<file path="config.mk">
export PLATFORM = asap7
export DESIGN_NAME = piso_tx
export DESIGN_NICKNAME = d
export VERILOG_FILES = /design/src/rtl/piso_tx.sv
export SDC_FILE = /design/constraint.sdc
export NUM_CORES = 1
export LEC_CHECK = 0
export BUFFER_PORTS_ARGS = -buffer_cell BUFx2_ASAP7_75t_R
export CORE_MARGIN = 3
export CORE_UTILIZATION = 53
export CORNER = TC
export CTS_BUF_LIST = BUFx4_ASAP7_75t_R BUFx8_ASAP7_75t_R
export CTS_CLUSTER_SIZE = 20
export DETAILED_ROUTE_END_ITERATION = 16
export PLACE_DENSITY = 0.75
export RECOVER_POWER = 50
export SYNTH_ARGS = -nofsm -noshare
export SYNTH_HDL_FRONTEND = slang
export SYNTH_SLANG_ARGS = --single-unit
</file>
<file path="constraint.sdc">
# times in ps, capacitances in fF
create_clock -name clk -period 190 [get_ports clk]
set_input_delay 9.5 -clock clk [delete_from_list [all_inputs] [get_ports clk]]
set_output_delay 9.5 -clock clk [all_outputs]
set_load 0.5 [all_outputs]
</file>
<file path="src/rtl/piso_tx.sv">
// piso_tx: parallel-in / serial-out transmitter.
// Accepts WIDTH-bit words on a valid/ready handshake and emits them one bit
// per clock on sout, qualified by sout_valid, with last marking the final
// bit. A one-entry holding buffer lets the next word wait behind the word
// being shifted, so consecutive words stream out with no idle cycle between.

module piso_tx #(
  parameter int WIDTH     = 4,
  parameter bit MSB_FIRST = 1'b1
) (
  input  logic             clk,
  input  logic             rst_n,
  input  logic [WIDTH-1:0] din,
  input  logic             din_valid,
  output logic             din_ready,
  output logic             sout,
  output logic             sout_valid,
  output logic             last,
  output logic             busy
);

  localparam int CNT_W = (WIDTH > 1) ? $clog2(WIDTH) : 1;
  localparam logic [CNT_W-1:0] CNT_LAST = CNT_W'(WIDTH - 1);

  typedef enum logic {
    IDLE  = 1'b0,
    SHIFT = 1'b1
  } state_t;

  state_t             state_q,      state_d;
  logic [WIDTH-1:0]   shifter_q,    shifter_d;
  logic [CNT_W-1:0]   cnt_q,        cnt_d;
  logic [WIDTH-1:0]   buf_q,        buf_d;
  logic               buf_full_q,   buf_full_d;
  logic               sout_q,       sout_d;
  logic               sout_valid_q, sout_valid_d;
  logic               last_q,       last_d;

  logic               accept;
  logic               shifter_free;
  logic               load_from_buf;
  logic               load_from_din;
  logic [WIDTH-1:0]   load_word;
  logic [CNT_W-1:0]   cnt_next;

  // Bit that leaves the word first, according to the configured order.
  function automatic logic first_bit(input logic [WIDTH-1:0] w);
    if (MSB_FIRST)
      first_bit = w[WIDTH-1];
    else
      first_bit = w[0];
  endfunction

  // Word with its outgoing bit removed, so the next bit sits in the exit slot.
  function automatic logic [WIDTH-1:0] advance(input logic [WIDTH-1:0] w);
    if (MSB_FIRST)
      advance = {w[WIDTH-2:0], 1'b0};
    else
      advance = {1'b0, w[WIDTH-1:1]};
  endfunction

  // Handshake qualifiers; ready is held low while reset is asserted.
  always_comb begin
    din_ready     = rst_n && !buf_full_q;
    accept        = din_valid && din_ready;
    shifter_free  = (state_q == IDLE) || last_q;
    load_from_buf = shifter_free && buf_full_q;
    load_from_din = shifter_free && !buf_full_q && accept;
    load_word     = load_from_buf ? buf_q : din;
    cnt_next      = cnt_q + 1'b1;
  end

  // Next-state logic for the shifter, counter, buffer and registered outputs.
  always_comb begin
    state_d      = state_q;
    shifter_d    = shifter_q;
    cnt_d        = cnt_q;
    buf_d        = buf_q;
    buf_full_d   = buf_full_q;
    sout_d       = sout_q;
    sout_valid_d = sout_valid_q;
    last_d       = last_q;

    if (load_from_buf || load_from_din) begin
      // A fresh word starts: its first bit appears on the next cycle.
      state_d      = SHIFT;
      sout_d       = first_bit(load_word);
      shifter_d    = advance(load_word);
      cnt_d        = '0;
      sout_valid_d = 1'b1;
      last_d       = 1'b0;
    end else if (state_q == SHIFT) begin
      if (last_q) begin
        // Final bit done and nothing queued: fall back to a quiet line.
        state_d      = IDLE;
        shifter_d    = '0;
        cnt_d        = '0;
        sout_d       = 1'b0;
        sout_valid_d = 1'b0;
        last_d       = 1'b0;
      end else begin
        sout_d       = first_bit(shifter_q);
        shifter_d    = advance(shifter_q);
        cnt_d        = cnt_next;
        last_d       = (cnt_next == CNT_LAST);
      end
    end

    // The buffer empties when its word moves into the shifter.
    if (load_from_buf) begin
      buf_full_d = 1'b0;
    end

    // A word arriving while the shifter is still busy waits in the buffer.
    if (accept && !shifter_free) begin
      buf_d      = din;
      buf_full_d = 1'b1;
    end
  end

  // State and output registers; reset discards any word in flight or queued.
  always_ff @(posedge clk or negedge rst_n) begin
    if (!rst_n) begin
      state_q      <= IDLE;
      shifter_q    <= '0;
      cnt_q        <= '0;
      buf_q        <= '0;
      buf_full_q   <= 1'b0;
      sout_q       <= 1'b0;
      sout_valid_q <= 1'b0;
      last_q       <= 1'b0;
    end else begin
      state_q      <= state_d;
      shifter_q    <= shifter_d;
      cnt_q        <= cnt_d;
      buf_q        <= buf_d;
      buf_full_q   <= buf_full_d;
      sout_q       <= sout_d;
      sout_valid_q <= sout_valid_d;
      last_q       <= last_d;
    end
  end

  // Outputs come straight from flops so the serial line is glitch-free.
  always_comb begin
    sout       = sout_q;
    sout_valid = sout_valid_q;
    last       = last_q;
    busy       = (state_q == SHIFT) || buf_full_q;
  end

endmodule

</file>
<file path="asap7_excerpts/config.mk">
# Excerpt of asap7/config.mk
# The design's config.mk overrides what is set with ?=.
export DONT_USE_CELLS          = *x1p*_ASAP7* *xp*_ASAP7*
export DONT_USE_CELLS          += SDF* ICG*
export IO_PLACER_H             ?= M4
export IO_PLACER_V             ?= M5
export MIN_ROUTING_LAYER       ?= M2
export MIN_CLK_ROUTING_LAYER   ?= M4
export MAX_ROUTING_LAYER       ?= M7
</file>
<file path="asap7_excerpts/tech.lef">
# Excerpt of asap7/lef/asap7_tech_1x_201209.lef
LAYER M1
  TYPE ROUTING ;
  DIRECTION VERTICAL ;
  PITCH 0.036 ;
  WIDTH 0.018 ;
END M1
LAYER M2
  TYPE ROUTING ;
  DIRECTION HORIZONTAL ;
  WIDTH 0.018 ;
  PITCH 0.045 0.036 ;
END M2
LAYER M3
  TYPE ROUTING ;
  DIRECTION VERTICAL ;
  PITCH 0.036 ;
  WIDTH 0.018 ;
END M3
LAYER M4
  TYPE ROUTING ;
  DIRECTION HORIZONTAL ;
  PITCH 0.048 ;
  WIDTH 0.024 ;
END M4
LAYER M5
  TYPE ROUTING ;
  DIRECTION VERTICAL ;
  PITCH 0.048 ;
  WIDTH 0.024 ;
END M5
LAYER M6
  TYPE ROUTING ;
  DIRECTION HORIZONTAL ;
  PITCH 0.064 ;
  WIDTH 0.032 ;
END M6
LAYER M7
  TYPE ROUTING ;
  DIRECTION VERTICAL ;
  PITCH 0.064 ;
  WIDTH 0.032 ;
  TYPE ROUTING ;
  DIRECTION VERTICAL ;
END M7
# Excerpt of asap7/lef/asap7sc7p5t_28_R_1x_220121a.lef
SITE asap7sc7p5t
  CLASS CORE ;
  SIZE 0.054 BY 0.270 ;
END asap7sc7p5t
</file>
<file path="asap7_excerpts/setRC.tcl">
# Excerpt of asap7/setRC.tcl
# Resistance in kohm and capacitance in fF, per um of wire. Final timing uses extracted values instead.
set_layer_rc -layer M2 -resistance 4.62311E-02 -capacitance 1.84542E-01
set_layer_rc -layer M3 -resistance 3.63251E-02 -capacitance 1.53955E-01
set_layer_rc -layer M4 -resistance 2.03083E-02 -capacitance 1.89434E-01
set_layer_rc -layer M5 -resistance 1.93005E-02 -capacitance 1.71593E-01
set_layer_rc -layer M6 -resistance 1.18619E-02 -capacitance 1.76146E-01
set_layer_rc -layer M7 -resistance 1.25311E-02 -capacitance 1.47030E-01
set_wire_rc -signal -resistance 3.23151E-02 -capacitance 1.73323E-01
set_wire_rc -clock -resistance 5.13971E-02 -capacitance 1.44549E-01
</file>
<file path="asap7_excerpts/cells.lib">
/* Excerpt of the cell library that the flow read, with its values unchanged. Cells: for some kinds
   of gate, the type with the most total area after synthesis of the first run. Some cells of the
   worst setup path after synthesis of the first run are included. Some of that path's arcs have
   their delay table, in full. Of an arc's conditions, only those that set its delay on the path are
   kept. Further tables are examples, with their first few index points only. Units and nominal
   conditions, the same in each file, are given once. Other cells, attributes and tables are
   omitted. */
/* asap7/lib/NLDM/asap7sc7p5t_AO_RVT_TT_nldm_211120.lib.gz */
library (asap7sc7p5t_AO_RVT_TT_nldm_211120) {
  delay_model : table_lookup;
  capacitive_load_unit (1,ff);
  leakage_power_unit : "1pW";
  time_unit : "1ps";
  voltage_unit : "1V";
  nom_temperature : 25;
  nom_voltage : 0.7;
  operating_conditions (PVT_0P7V_25C) {
    process : 1;
    temperature : 25;
    voltage : 0.7;
  }
  lu_table_template (delay_template_7x7_x1) {
    variable_1 : input_net_transition;
    variable_2 : total_output_net_capacitance;
  }
  power_lut_template (power_template_7x7_x1) {
    variable_1 : input_transition_time;
    variable_2 : total_output_net_capacitance;
  }
  cell (AO31x2_ASAP7_75t_R) {
    area : 0.23328;
    leakage_power () {
      value : 216.797;
    }
    pin (Y) {
      direction : output;
      function : "(A1 * A2 * A3) + (B)";
      internal_power () {
        related_pin : "B";
        when : "(!A1 * !A2 * !A3)";
        rise_power (power_template_7x7_x1) {
          index_1 ("5, 10, 20");
          index_2 ("1.44, 2.88, 5.76");
          values ( \
            "0.143009, 0.151412, 0.159097", \
            "0.134089, 0.141969, 0.150946", \
            "0.124217, 0.129509, 0.137081" \
          );
        }
      }
    }
    pin (A1) {
      direction : input;
      capacitance : 1.10756;
    }
    pin (A2) {
      direction : input;
      capacitance : 1.03094;
    }
    pin (A3) {
      direction : input;
      capacitance : 1.02065;
    }
    pin (B) {
      direction : input;
      capacitance : 0.911775;
    }
  }
  cell (AO32x2_ASAP7_75t_R) {
    area : 0.13122;
    pin (Y) {
      direction : output;
      function : "(A1 * A2 * A3) + (B1 * B2)";
      timing () {
        related_pin : "B1";
        timing_sense : positive_unate;
        timing_type : combinational;
        when : "(A1 * A2 * !A3 * B2)";
        cell_rise (delay_template_7x7_x1) {
          index_1 ("5, 10, 20, 40, 80, 160, 320");
          index_2 ("1.44, 2.88, 5.76, 11.52, 23.04, 46.08, 92.16");
          values ( \
            "28.1721, 32.6174, 39.8888, 52.3999, 75.711, 121.435, 212.555", \
            "29.8177, 34.1495, 41.4104, 53.9747, 77.2762, 123.12, 214.133", \
            "32.9062, 37.3414, 44.5996, 57.1181, 80.4427, 126.168, 217.293", \
            "39.1005, 43.525, 50.7748, 63.2999, 86.6394, 132.385, 223.513", \
            "48.8237, 53.4369, 60.8413, 73.5354, 96.9402, 142.67, 233.809", \
            "61.8736, 66.8508, 74.5624, 87.4328, 111.025, 156.915, 248.009", \
            "78.7539, 84.4198, 92.8721, 106.203, 129.822, 175.658, 267.466" \
          );
        }
      }
    }
    pin (A1) {
      direction : input;
      capacitance : 0.508399;
    }
    pin (A2) {
      direction : input;
      capacitance : 0.416656;
    }
    pin (A3) {
      direction : input;
      capacitance : 0.463995;
    }
    pin (B1) {
      direction : input;
      capacitance : 0.444464;
    }
    pin (B2) {
      direction : input;
      capacitance : 0.401344;
    }
  }
}
/* asap7/lib/NLDM/asap7sc7p5t_INVBUF_RVT_TT_nldm_220122.lib.gz */
library (asap7sc7p5t_INVBUF_RVT_TT_nldm_211120) {
  lu_table_template (delay_template_7x7_x1) {
    variable_1 : input_net_transition;
    variable_2 : total_output_net_capacitance;
  }
  cell (BUFx12f_ASAP7_75t_R) {
    area : 0.26244;
    pin (Y) {
      direction : output;
      function : "A";
      timing () {
        related_pin : "A";
        timing_sense : positive_unate;
        timing_type : combinational;
        cell_rise (delay_template_7x7_x1) {
          index_1 ("5, 10, 20, 40, 80, 160, 320");
          index_2 ("5.76, 11.52, 23.04, 46.08, 92.16, 184.32, 368.64");
          values ( \
            "15.1862, 17.7752, 22.2719, 30.6077, 46.8387, 79.0733, 143.455", \
            "16.961, 19.547, 24.0485, 32.4115, 48.6556, 80.9249, 145.258", \
            "20.194, 22.7676, 27.2723, 35.6106, 51.8465, 84.1, 148.491", \
            "25.062, 27.7024, 32.2982, 40.6709, 56.8764, 89.1262, 153.534", \
            "31.7529, 34.5034, 39.1339, 47.5545, 63.868, 96.2138, 160.479", \
            "40.5799, 43.5814, 48.4611, 56.9025, 73.1442, 105.411, 169.9", \
            "51.7309, 55.1891, 60.4784, 69.1332, 85.4139, 117.54, 181.874" \
          );
        }
      }
    }
    pin (A) {
      direction : input;
      capacitance : 2.34288;
    }
  }
  cell (INVx1_ASAP7_75t_R) {
    area : 0.04374;
    leakage_power () {
      value : 51.1588;
    }
    pin (Y) {
      direction : output;
      function : "!A";
    }
    pin (A) {
      direction : input;
      capacitance : 0.619928;
    }
  }
}
/* asap7/lib/NLDM/asap7sc7p5t_SEQ_RVT_TT_nldm_220123.lib */
library (asap7sc7p5t_SEQ_RVT_TT_nldm_220123) {
  power_lut_template (passive_power_template_7x1) {
    variable_1 : input_transition_time;
  }
  cell (DFFASRHQNx1_ASAP7_75t_R) {
    area : 0.37908;
    leakage_power () {
      value : 288.555;
    }
    pin (QN) {
      direction : output;
      function : "IQN";
    }
    pin (CLK) {
      direction : input;
      capacitance : 0.462899;
      internal_power () {
        when : "(!D * !RESETN * !SETN * !QN)";
        rise_power (passive_power_template_7x1) {
          index_1 ("5, 10, 20");
          values ( \
            "0.267014, 0.264108, 0.259228" \
          );
        }
      }
    }
    pin (D) {
      direction : input;
      capacitance : 0.561679;
    }
    pin (RESETN) {
      direction : input;
      capacitance : 0.73979;
    }
    pin (SETN) {
      direction : input;
      capacitance : 1.07945;
    }
    ff (IQN,IQNN) {
      clear : "!SETN";
      clocked_on : "CLK";
      next_state : "!D";
      preset : "!RESETN";
    }
  }
}
/* asap7/lib/NLDM/asap7sc7p5t_SIMPLE_RVT_TT_nldm_211120.lib.gz */
library (asap7sc7p5t_SIMPLE_RVT_TT_nldm_211120) {
  cell (NOR2x1_ASAP7_75t_R) {
    area : 0.08748;
    leakage_power () {
      value : 82.0628;
    }
    pin (Y) {
      direction : output;
      function : "(!A * !B)";
    }
    pin (A) {
      direction : input;
      capacitance : 1.00136;
    }
    pin (B) {
      direction : input;
      capacitance : 1.01718;
    }
  }
}
</file>
======== Word-level counts from Yosys, hierarchy flattened ========
Index checks and enable logic that the tools add are counted.
word-level totals
  register bits ........................... 15
  bits of input ports ..................... 7
  output and inout port bits .............. 5
  logic and storage cells ................. 47
operators by class
  $add $sub $neg .......................... 1
  equality and inequality tests ........... 1
  multiplexer cells ....................... 21
  bitwise operators ....................... 1
  reductions and logical operators ........ 15
operators with widths
  cell                                          number
  two-way mux 4 bit                             4
  two-way mux 1 bit                             14
  logical AND 1 bit                             6
  two-way mux 2 bit                             3
  nonzero test 2 bit                            3
  logical OR 1 bit                              3
  adder 2 x 1 -> 2 bit (second input constant)  1
  == test 2 bit (second input constant)         1
  logical NOT 1 bit                             2
  AND reduction 2 bit                           1
  inverter 1 bit                                1

======== Depth between registers and ports, before layout ========
Gate-level depths: netlist of the first run.
  word-level depth ........................ 7
  mapped depth ............................ 4

======== Worst setup path before layout of the first run ========
OpenSTA, ideal clock, no wires.
  path type ............................... flip-flop to flip-flop
  from .................................... reg state_q
  to ...................................... reg last_q (netlist: last)
  data arrival time ....................... 167.8 ps
  data required time ...................... 169.2 ps
  setup slack ............................. 1.4 ps
  cell stages (with the launch flop) ...... 5
  cells stage by stage .................... DFFASRHQNx1 INVx4 BUFx12f AND3x1 AO32x2
on the way
  word-level cells in the longest chain between the ends .. 6
  elaborated cells between the ends (all ways) .. 8
  those cells by class .................... 1 x mux; 1 x bitwise; 6 x reduce/logical
ends and longest elaborated chain
  item                                                     RTL line  text
  start, declared                                          30        state_t state_q, state_d;
  start signal, assigned                                   133       state_q <= state_d;
  inverter 1 bit                                           66        shifter_free = (state_q == IDLE) || last_q;
  logical OR 1 bit                                         66
  logical AND 1 bit (2 in a row)                           68        load_from_din = shifter_free && !buf_full_q && accept;
  logical OR 1 bit                                         84        if (load_from_buf || load_from_din) begin
  two-way mux 1 bit or nonzero test 2 bit (tied branches)  --
  end signal, assigned                                     140       last_q <= last_d;
  end, declared                                            37        logic last_q, last_d;
Several ways; a longest one is shown, not always the timed one.
A chain may end at the register's enable or synchronous reset.

======== Worst setup path after layout of the first run ========
Same ends and word-level chain as after synthesis.

======== The excerpt's cells in the synthesized netlist of the first run ========
instances and area
  cell              number  total area (um^2)
  DFFASRHQNx1       14      5.307
  AO31x2            3       0.700
  NOR2x1            7       0.612
  INVx1             13      0.569
  BUFx12f           1       0.262
  AO32x2            1       0.131
  other types (19)  38      3.995
  total             77      11.577

======== Worst setup path after synthesis of the first run, arc by arc ========
OpenSTA, ideal clock, no wires.
launch
  path type ............................... flip-flop to flip-flop
  clock arrival at the launching flip-flop .. 0.0 ps
arc by arc
  cell         arc      transitions  input slew (ps)  load (fF)  arc delay (ps)  arrival at the output (ps)
  DFFASRHQNx1  CLK->QN  rise->fall   0.0              4.97       75.2            75.2
  INVx4        A->Y     fall->rise   51.4             3.76       18.2            93.4
  BUFx12f      A->Y     rise->rise   20.8             5.08       20.1            113.5
  AND3x1       B->Y     rise->rise   9.1              1.01       25.4            138.9
  AO32x2       B1->Y    rise->rise   15.6             0.56       28.9            167.8
at the end point
  data arrival time ....................... 167.8 ps
  data required time ...................... 169.2 ps
  setup slack ............................. 1.4 ps

==> results of run 1 <==
metrics by stage:
step	hold WS, ps	utilization [%]	power (mW)
2_1_floorplan	-11.7	-	0.383
3_3_place_gp	9.59	69.2	0.416
3_5_place_dp	9.76	69.2	0.421
4_1_cts	1.75	74.7	0.510
5_1_grt	1.73	75.7	0.542
6_report	1.95	75.7	0.525
state kept, by name, summed over array words and instances, names as in the netlist:
register and flops:
buf_q 4, shifter_q 3, buf_full_q 1, state_q 1, sout_valid 1, cnt_q 2, last 1, sout 1
power groups by stage:
stage | Combinational, mW | Clock (mW) | Sequential [mW]
floorplan | 0.211 | 0 | 0.172
global placement | 0.246 | 0 | 0.170
detailed placement | 0.250 | 0 | 0.171
CTS | 0.268 | 0.0742 | 0.168
global route | 0.299 | 0.0772 | 0.166
finish | 0.287 | 0.0742 | 0.164
synth_stat cells, types with 2 or more instances:
| cell | count |
|---|---|
| DFFASRHQNx1 | 14 |
| INVx1 | 13 |
| NOR2x1 | 7 |
| AO21x1 | 6 |
| AND5x1 | 4 |
| AO21x2 | 4 |
| AO31x2 | 3 |
| AO33x2 | 3 |
| NAND2x2 | 3 |
| AND2x2 | 2 |
| AND3x1 | 2 |
| AO32x1 | 2 |
| NAND2x1 | 2 |
worst max-delay path: stages, from the launching register on:
cell	delay [ps]
DFFASRHQNx1	71
BUFx3	32
INVx5	15
AND3x1	29
AO32x2	29
worst min path at each step:
stage                     cells past startpoint  slack [ps]            to    from
after floorplan                               0         -12    buf_full_q   rst_n
after global placement                        1          10      buf_q[0]   rst_n
after detailed placement                      1          10       state_q   rst_n
after CTS                                     3           2  shifter_q[3]  din[2]
after global routing                          3           2  shifter_q[3]  din[2]
final                                         3           2  shifter_q[3]  din[2]
metal layers:
layer	wire, um	global-route usage, %	up-vias	part of all wire, %
M1	-	-	325	-
M2	81	5.48	455	34
M3	112	5.01	63	47
M4	27	1.10	11	11
M5	17	1.37	0	7.1
M6	0	0	0	0
M7	0	0	-	0
kinds of logic (layout without fill, tap and decap cells):
logic type / Yosys count / after routing / share of synthesized area (%)
and+or+nand+nor: 23 / 23 / 20.7
other: 1 / 14 / 0.378
AOI/OAI and AO/OA: 20 / 20 / 22.0
buffers and inverters: 19 / 42 / 11.1
DFF: 14 / 14 / 45.8
final cells by class:
class	count	area (um^2)	area share, %
sequential	14	5.31	35.0
multi-input combinational	43	5.06	33.3
clock buffer	4	0.481	3.17
tap	32	0.933	6.15
tie	14	0.612	4.03
inverter	16	0.816	5.38
timing repair buffer	22	1.97	13.0
timing repair:
action	in CTS	in global routing
gates resized for setup	6	1
setup buffers	2	1
setup endpoints to repair	5	11
hold buffers	3	0
pin swaps	5	1
endpoints found under the hold margin	14	0
cells in the final DEF, fill, tap and decap left out, drive strengths merged:
master     netlist  layout
NAND2            5       5
OR4              1       1
BUF              3      26
AND2             3       3
AND3             2       2
AND5             4       4
AO33             3       3
DFFASRHQN       14      14
NOR2             7       7
OA211            1       1
AO31             3       3
AO21            10      10
TIEHI            1      14
AND4             1       1
AO32             3       3
INV             16      16
==> impl_metrics.env, run 1 <==
export IMPL_criticalPathCategory="reg -> reg"
export IMPL_p_per_area_nw_per_um2=34600
export IMPL_wl_per_cell_um=1.65
export IMPL_io_pins=12
export IMPL_slew_headroom_pct=85.2
export IMPL_maxCapViolCount=0
export IMPL_drc=0
export IMPL_rrSetupSlack_ps=-4
export IMPL_clk_path_buf_depth=2
export IMPL_p_sw_uw=193
export IMPL_coreArea_um2=20.1
export IMPL_stdcell_count=145
export IMPL_postRouteAntennaNets=0
export IMPL_status="finished with violations"
export IMPL_pre_cts_ws_ps=-4.04
export IMPL_setup_violations_final=7
export IMPL_htreeDepth=1
export IMPL_numCtsBuffers=3
export IMPL_dieArea_um2=114
export IMPL_ys_flop_type="DFFASRHQNx1"
export IMPL_antennaDiodeCount=0
export IMPL_period_minus_slack_ps=194
export IMPL_synthTopCellsByArea="DFFASRHQNx1 46%, AO31x2 6.0%, NOR2x1 5.3%"
export IMPL_vias=854
export IMPL_clock_skew_ps=1.88
export IMPL_via_per_inst=5.89
export IMPL_netlist_area_um2=11.6
export IMPL_path_clk_slew_ps=18
export IMPL_crit_path_end="last"
export IMPL_ys_seq_elements=14
export IMPL_clkSinkCount=14
export IMPL_worst_skew_pair_late_latency_ps=49
export IMPL_min_period_over_period_pct=102
export IMPL_start_util_pct=57.7
export IMPL_rsz0062_at_grt="yes"
export IMPL_cp_end_kind="flip-flop"
export IMPL_syn_avg_cell_area_um2=0.150
export IMPL_irDropWorstVdd_mv=10.0
export IMPL_leakage_nw=10.7
export IMPL_grt_max_degree=15
export IMPL_synth_cells=77
export IMPL_synth_cell_types=25
export IMPL_max_freq_mhz=5150
export IMPL_grt_pass1_vias=830
export IMPL_fin_ws_ps=-4.27
export IMPL_dp_hpwl_um=182
export IMPL_dpl_cell_count=135
export IMPL_yosysWarnings=1
export IMPL_grt_ovfl_total=0
export IMPL_ys_seq_area_share_pct=45.8
export IMPL_drtPass1Iterations=2
export IMPL_final_max_slew_viol_count=0
export IMPL_nFillCells=85
export IMPL_p_seq_share_pct=31.2
export IMPL_fin_nets=121
export IMPL_grt_pass1_wl_um=384
export IMPL_p_comb_share_pct=54.7
export IMPL_hold_path_class="in -> reg"
export IMPL_worstPathMaxFanout=12
export IMPL_die_height_um=10.7
export IMPL_tightest_slew_ps=47.3
export IMPL_ctsRootBufferMaster="BUFx4"
export IMPL_port_buffers=11
export IMPL_cp_startpoint="state_q"
export IMPL_intPower_uw=332
export IMPL_die_x_um=10.7
export IMPL_worstPathArrival_ps=227
export IMPL_layout_drive_gt1_share_pct=43.4
export IMPL_grt_usage_pct=2.65
export IMPL_failed_checks="setup timing"
export IMPL_clkPwrFrac_pct=14.1
export IMPL_cp_required_ps=222
export IMPL_synthDominantCellAreaShare_pct=45.8
export IMPL_setup_tns_ps=-10.8
export IMPL_r2r_end="last"
export IMPL_cts_tree="done"
export IMPL_drtIter0Drc=7
export IMPL_netSwitchingFraction_pct=36.8
export IMPL_wirelength_um=239
export IMPL_fp_row_count=16
export IMPL_r2r_cells=4
export IMPL_final_hold_violation_count=0
export IMPL_placed_area_um2=13.9
export IMPL_cp_start_kind="flip-flop"
export IMPL_fin_area_um2=15.2
export IMPL_gp_congestion=0.490
export IMPL_rr_startpoint="state_q"
export IMPL_synthArstFlopShare_pct=100
export IMPL_syn2layout_area_growth_pct=31.1
export IMPL_yosys_area_top_type="DFFASRHQNx1"
Note: power is estimated with default switching activity, not from simulation.
==> run 2: changes to the inputs <==
--- a/config.mk
+++ b/config.mk
@@ -5,7 +5,7 @@
 export SDC_FILE = /design/constraint.sdc
 export NUM_CORES = 1
 export LEC_CHECK = 0
-export BUFFER_PORTS_ARGS = -buffer_cell BUFx2_ASAP7_75t_R
+export BUFFER_PORTS_ARGS = -buffer_cell BUFx3_ASAP7_75t_R
 export CORE_MARGIN = 3
 export CORE_UTILIZATION = 53
 export CORNER = TC
==> run 2 against run 1 <==
Largest cell class unchanged. Largest power group unchanged. Design area increased by 4.2%. The flow still finishes with violations (setup timing). First-iteration DRC count increased to 3.9 times the previous value. Combinational power increased by 6%. Global-route usage about the same. Maximum frequency increased by 1.4%. Non-clock buffer count increased by 7.
==> impl_metrics.env, run 2 (synthesized netlist as in run 1, its figures left out) <==
export IMPL_largest_register_ffs=4
export IMPL_grt_ovfl_total=0
export IMPL_rr_startpoint="state_q"
export IMPL_htreeDepth=1
export IMPL_worstPathArrival_ps=182
export IMPL_numCtsBuffers=3
export IMPL_cp_startpoint="buf_full_q"
export IMPL_largest_register="buf_q"
export IMPL_crit_family="flip-flops"
export IMPL_final_hold_violation_count=0
export IMPL_regArea_um2=5.31
export IMPL_final_max_slew_viol_count=0
export IMPL_slew_headroom_pct=83.6
export IMPL_drtIter0Drc=27
export IMPL_clkSinkCount=14
export IMPL_max_freq_mhz=5220
export IMPL_cp_required_ps=181
export IMPL_dieArea_um2=114
export IMPL_hold_path_class="in -> reg"
export IMPL_die_height_um=10.7
export IMPL_grt_max_degree=15
export IMPL_fp_row_count=16
export IMPL_fin_ws_ps=-1.64
export IMPL_irDropWorstVdd_mv=10.6
export IMPL_multi_input_area_um2=5.00
export IMPL_fin_nets=129
export IMPL_r2r_cells=6
export IMPL_min_period_over_period_pct=101
export IMPL_rrSetupSlack_ps=0.9
export IMPL_cpMaxStageDelayCell="DFFASRHQNx1"
export IMPL_dp_hpwl_um=177
export IMPL_r2r_end="sout_valid"
export IMPL_drc=0
export IMPL_gp_congestion=0.486
export IMPL_largestRegisters="buf_q (4), shifter_q (3), cnt_q (2)"
export IMPL_criticalPathCategory="reg -> out"
export IMPL_hold_depth=3
export IMPL_ctsRootBufferMaster="BUFx4"
export IMPL_vias=871
export IMPL_rsz0062_at_grt="yes"
export IMPL_final_common_cell="BUFx3"
export IMPL_leakage_nw=11.7
export IMPL_path_depth=4
export IMPL_grt_pass1_vias=846
export IMPL_maxCapViolCount=0
export IMPL_hold_start="din[0]"
export IMPL_path_clk_slew_ps=18
export IMPL_grt_usage_pct=2.63
export IMPL_worstPathMaxFanout=5
export IMPL_layout_drive_gt1_share_pct=46.3
export IMPL_coreArea_um2=20.1
export IMPL_final_cell_mix="20 x BUFx3, 14 x DFFASRHQNx1, 14 x TIEHIx1"
export IMPL_drtPass1Iterations=2
export IMPL_syn2layout_area_growth_pct=36.6
export IMPL_cp_end_kind="output port"
export IMPL_stdcell_count=153
export IMPL_failed_checks="setup timing"
export IMPL_postRouteAntennaNets=0
export IMPL_io_pins=12
export IMPL_nFillCells=96
export IMPL_via_per_inst=5.69
export IMPL_start_util_pct=57.7
export IMPL_status="finished with violations"
export IMPL_die_x_um=10.7
export IMPL_p_per_area_nw_per_um2=34200
export IMPL_cts_tree="done"
export IMPL_cp_common_cell="BUFx3"
export IMPL_wirelength_um=242
export IMPL_dpl_cell_count=136
export IMPL_grt_pass1_wl_um=385
export IMPL_port_buffers=11
export IMPL_cp_start_kind="flip-flop"
export IMPL_tightest_slew_ps=52.5
export IMPL_setup_violations_final=2
export IMPL_clock_skew_ps=1.74
export IMPL_crit_path_end="din_ready"
export IMPL_pre_cts_ws_ps=-0.126
export IMPL_wl_per_cell_um=1.58
export IMPL_path_cells="BUFx3 > NAND2x2 > INVx3 > BUFx3"
export IMPL_slowest_delay_ps=62
export IMPL_clk_path_buf_depth=2
export IMPL_period_minus_slack_ps=192
export IMPL_antennaDiodeCount=0
export IMPL_path_buf_inv=3
export IMPL_worst_skew_pair_late_latency_ps=49
## run 2: cell type report
cell class / instances / share of cell area (%)
Clock buffer: 4 / 3.04
Multi-Input combinational cell: 43 / 31.6
Inverter: 16 / 5.07
Tap cell: 32 / 5.90
Timing Repair Buffer: 29 / 16.6
Tie cell: 14 / 3.87
Timing Repair inverter: 1 / 0.369
Sequential cell: 14 / 33.5
## run 2: how the worst min path moves through the flow
stage | endpoint
CTS | buf_q[0]
global placement | buf_q[2]
detailed placement | buf_q[2]
global route | buf_q[0]
finish | buf_q[0]
floorplan | buf_full_q
## run 2: timing repair
action                                 CTS  global route
setup buffers                            3             3
pin swaps                                2             1
gates resized for setup                  3             0
hold buffers                             6             0
cloned                                   0             1
endpoints found under the hold margin   17             0
setup endpoints to repair                4            13
## run 2: per-stage QoR
step           hold WS, ps  utilization, %  power, mW  cell area, um^2  setup TNS (ps)
6_report              2.24            78.9      0.541             15.8           -3.09
3_5_place_dp          7.22            70.4      0.430             14.1          -0.126
2_1_floorplan        -11.7               -      0.383             12.1               0
3_3_place_gp          7.39            70.4      0.427             14.1               0
4_1_cts               1.40            77.0      0.523             15.4           -6.52
5_1_grt               2.35            78.9      0.560             15.8           -18.1
## run 2: per-layer routing
layer	up-vias	routed length (um)	track usage, %
M4	11	21	1.18
M2	469	89	5.27
M7	-	0	0
M6	0	0	0
M3	50	116	5.15
M5	0	14	1.22
M1	341	-	-
## run 2: worst min-delay path, cell delays in order
cell	delay, ps
BUFx3	14
AND5x1	23
AO21x2	20
## run 2: where the power goes
group          internal [mW]  switching [mW]  total [mW]
logic                  0.163           0.141       0.304
clock network         0.0459          0.0281      0.0741
registers              0.139          0.0236       0.163
==> run 3: changes to the inputs <==
--- a/config.mk
+++ b/config.mk
@@ -7,12 +7,12 @@
 export LEC_CHECK = 0
 export BUFFER_PORTS_ARGS = -buffer_cell BUFx3_ASAP7_75t_R
 export CORE_MARGIN = 3
-export CORE_UTILIZATION = 53
+export CORE_UTILIZATION = 45
 export CORNER = TC
 export CTS_BUF_LIST = BUFx4_ASAP7_75t_R BUFx8_ASAP7_75t_R
 export CTS_CLUSTER_SIZE = 20
 export DETAILED_ROUTE_END_ITERATION = 16
-export PLACE_DENSITY = 0.75
+export PLACE_DENSITY = 0.65
 export RECOVER_POWER = 50
 export SYNTH_ARGS = -nofsm -noshare
 export SYNTH_HDL_FRONTEND = slang
==> constraint.sdc (replaced) <==
# times in ps, capacitances in fF
create_clock -name clk -period 170 [get_ports clk]
set_input_delay 8.5 -clock clk [delete_from_list [all_inputs] [get_ports clk]]
set_output_delay 8.5 -clock clk [all_outputs]
set_load 0.5 [all_outputs]
==> run 3 against run 2 <==
The flow still finishes with violations (setup timing). Via count is 5.4% higher. Clock skew is 0.20 ps lower. Non-clock buffer count is 2 higher. Sequential power is 20% higher. First-iteration DRC count is 26% lower. Sequential share of layout area is 3.4 points lower. Die area is 7.6% higher. Cell count is 2.6% higher. Design area is 11% higher. Highest routed layer unchanged. Hold slack better by 0.70 ps.
==> impl_metrics.env, run 3 (synthesized netlist as in run 1, its figures left out) <==
export IMPL_status="finished with violations"
export IMPL_failed_checks="setup timing"
export IMPL_dp_hpwl_um=186
export IMPL_slew_headroom_pct=81.6
export IMPL_grt_pass1_wl_um=437
export IMPL_criticalPathCategory="reg -> reg"
export IMPL_path_clk_slew_ps=18
export IMPL_vias=918
export IMPL_hold_depth=3
export IMPL_clkPwrFrac_pct=12.4
export IMPL_hold_path_class="in -> reg"
export IMPL_wl_m2_um=100
export IMPL_grt_max_degree=15
export IMPL_start_util_pct=50.2
export IMPL_rsz0062_at_grt="yes"
export IMPL_clkSinkCount=14
export IMPL_cpMaxStageDelayCell="DFFASRHQNx1"
export IMPL_p_comb_share_pct=58.5
export IMPL_drtPass1Iterations=2
export IMPL_wl_m4_um=30
export IMPL_fin_nets=131
export IMPL_drc=0
export IMPL_cp_required_ps=203
export IMPL_r2r_cells=5
export IMPL_clk_path_buf_depth=2
export IMPL_gp_congestion=0.471
export IMPL_cp_end_kind="flip-flop"
export IMPL_wl_per_cell_um=1.83
export IMPL_layout_drive_gt1_share_pct=54.5
export IMPL_numCtsBuffers=3
export IMPL_largestRegisters="buf_q (4), shifter_q (3), cnt_q (2)"
export IMPL_grt_usage_pct=2.79
export IMPL_antennaDiodeCount=0
export IMPL_worstPathArrival_ps=237
export IMPL_min_period_over_period_pct=120
export IMPL_worstPathMaxFanout=8
export IMPL_path_cells="BUFx3 > BUFx6f > NOR2x2 > AO21x1 > AO31x2"
export IMPL_period_minus_slack_ps=204
export IMPL_io_pins=12
export IMPL_wl_m3_um=146
export IMPL_cp_start_kind="flip-flop"
export IMPL_whs_ps=2.94
export IMPL_p_per_area_nw_per_um2=38300
export IMPL_setup_violations_final=17
export IMPL_leakage_nw=14.1
export IMPL_die_height_um=11.1
export IMPL_p_seq_share_pct=29.1
export IMPL_irDropWorstVdd_mv=13.5
export IMPL_postRouteAntennaNets=0
export IMPL_syn2layout_area_growth_pct=51.9
export IMPL_clock_skew_ps=1.53
export IMPL_port_buffers=11
export IMPL_final_max_slew_viol_count=0
export IMPL_intPower_uw=422
export IMPL_via_per_inst=5.85
export IMPL_worst_skew_pair_late_latency_ps=49
export IMPL_ctsRootBufferMaster="BUFx4"
export IMPL_htreeDepth=1
export IMPL_slowest_delay_ps=77
export IMPL_p_sw_uw=252
export IMPL_grt_pass1_vias=859
export IMPL_max_freq_mhz=4890
export IMPL_final_hold_violation_count=0
export IMPL_setup_tns_ps=-388
export IMPL_tightest_slew_ps=59.0
export IMPL_die_x_um=11.1
export IMPL_final_cell_mix="14 x DFFASRHQNx1, 14 x TIEHIx1, 14 x BUFx3"
export IMPL_netSwitchingFraction_pct=37.4
export IMPL_multi_input_area_um2=6.05
export IMPL_maxCapViolCount=0
export IMPL_fin_util_pct=76.3
export IMPL_dieArea_um2=123
export IMPL_largest_register="buf_q"
export IMPL_grt_ovfl_total=0
export IMPL_regArea_um2=5.31
export IMPL_fp_row_count=17
export IMPL_power_uw=673
export IMPL_largest_register_ffs=4
export IMPL_fin_ws_ps=-34.3
export IMPL_nFillCells=103
export IMPL_drtIter0Drc=20
export IMPL_wirelength_um=287
export IMPL_coreArea_um2=23.1
export IMPL_cts_tree="done"
run 3: repair_timing:
item,in CTS,in global routing
pin swaps,7,5
endpoints found under the hold margin,15,2
resized for setup,18,13
setup buffers,5,1
endpoints found under the setup margin,16,17
hold buffers,3,2
cloned,1,0
run 3: worst paths after layout:
| kind | endpoint | slack, ps | start |
|---|---|---|---|
| worst max-delay path | shifter_q[3] | -34 | buf_full_q |
| worst min-delay path | shifter_q[1] | 3 | din[0] |
| worst max register to register | shifter_q[3] | -34 | buf_full_q |
| worst min register to register | shifter_q[1] | 69 | shifter_q[1] |
| max in group asynchronous | buf_q[1] | 129 | rst_n |
| min in group asynchronous | shifter_q[2] | 17 | rst_n |
run 3: final cells by class:
class                           count  share of cell area (%)
Sequential cell                    14                    30.2
Timing Repair Buffer               31                    18.2
Clock buffer                        4                    2.74
Multi-Input combinational cell     43                    34.4
Tap cell                           34                    5.64
Inverter                           16                    4.73
Timing Repair inverter              1                   0.663
Tie cell                           14                    3.48
run 3: worst max-delay path: cells and delay by family, from the launching register on:
family / cells / cell delay [ps]
buffers and inverters: 2 / 56
and+or+nand+nor: 1 / 12
AOI/OAI and AO/OA: 2 / 42
DFF: 1 / 77
run 3: per-layer routing:
metal / part of all wire (%) / global-route usage, %
M2: 35 / 5.20
M3: 51 / 5.82
M4: 10 / 1.46
M5: 3.1 / 1.05
M6: 0 / 0
M7: 0 / 0
run 3: power groups by stage:
stage          Sequential [mW]  Combinational, mW  Clock, mW
6_report                 0.196              0.394     0.0832
5_1_grt                  0.198              0.408     0.0883
4_1_cts                  0.191              0.365     0.0840
3_5_place_dp             0.194              0.303          0
3_3_place_gp             0.194              0.300          0
2_1_floorplan            0.192              0.236          0
run 3: metrics by stage:
step | instance area [um^2] | setup slack, ps | instances
final | 17.6 | -34.3 | 157
after global routing | 17.6 | -38.4 | 157
after global placement | 14.5 | -16.3 | 142
after CTS | 17.0 | -33.1 | 155
after detailed placement | 14.5 | -15.2 | 142
after floorplan | 12.1 | -16.8 | 90
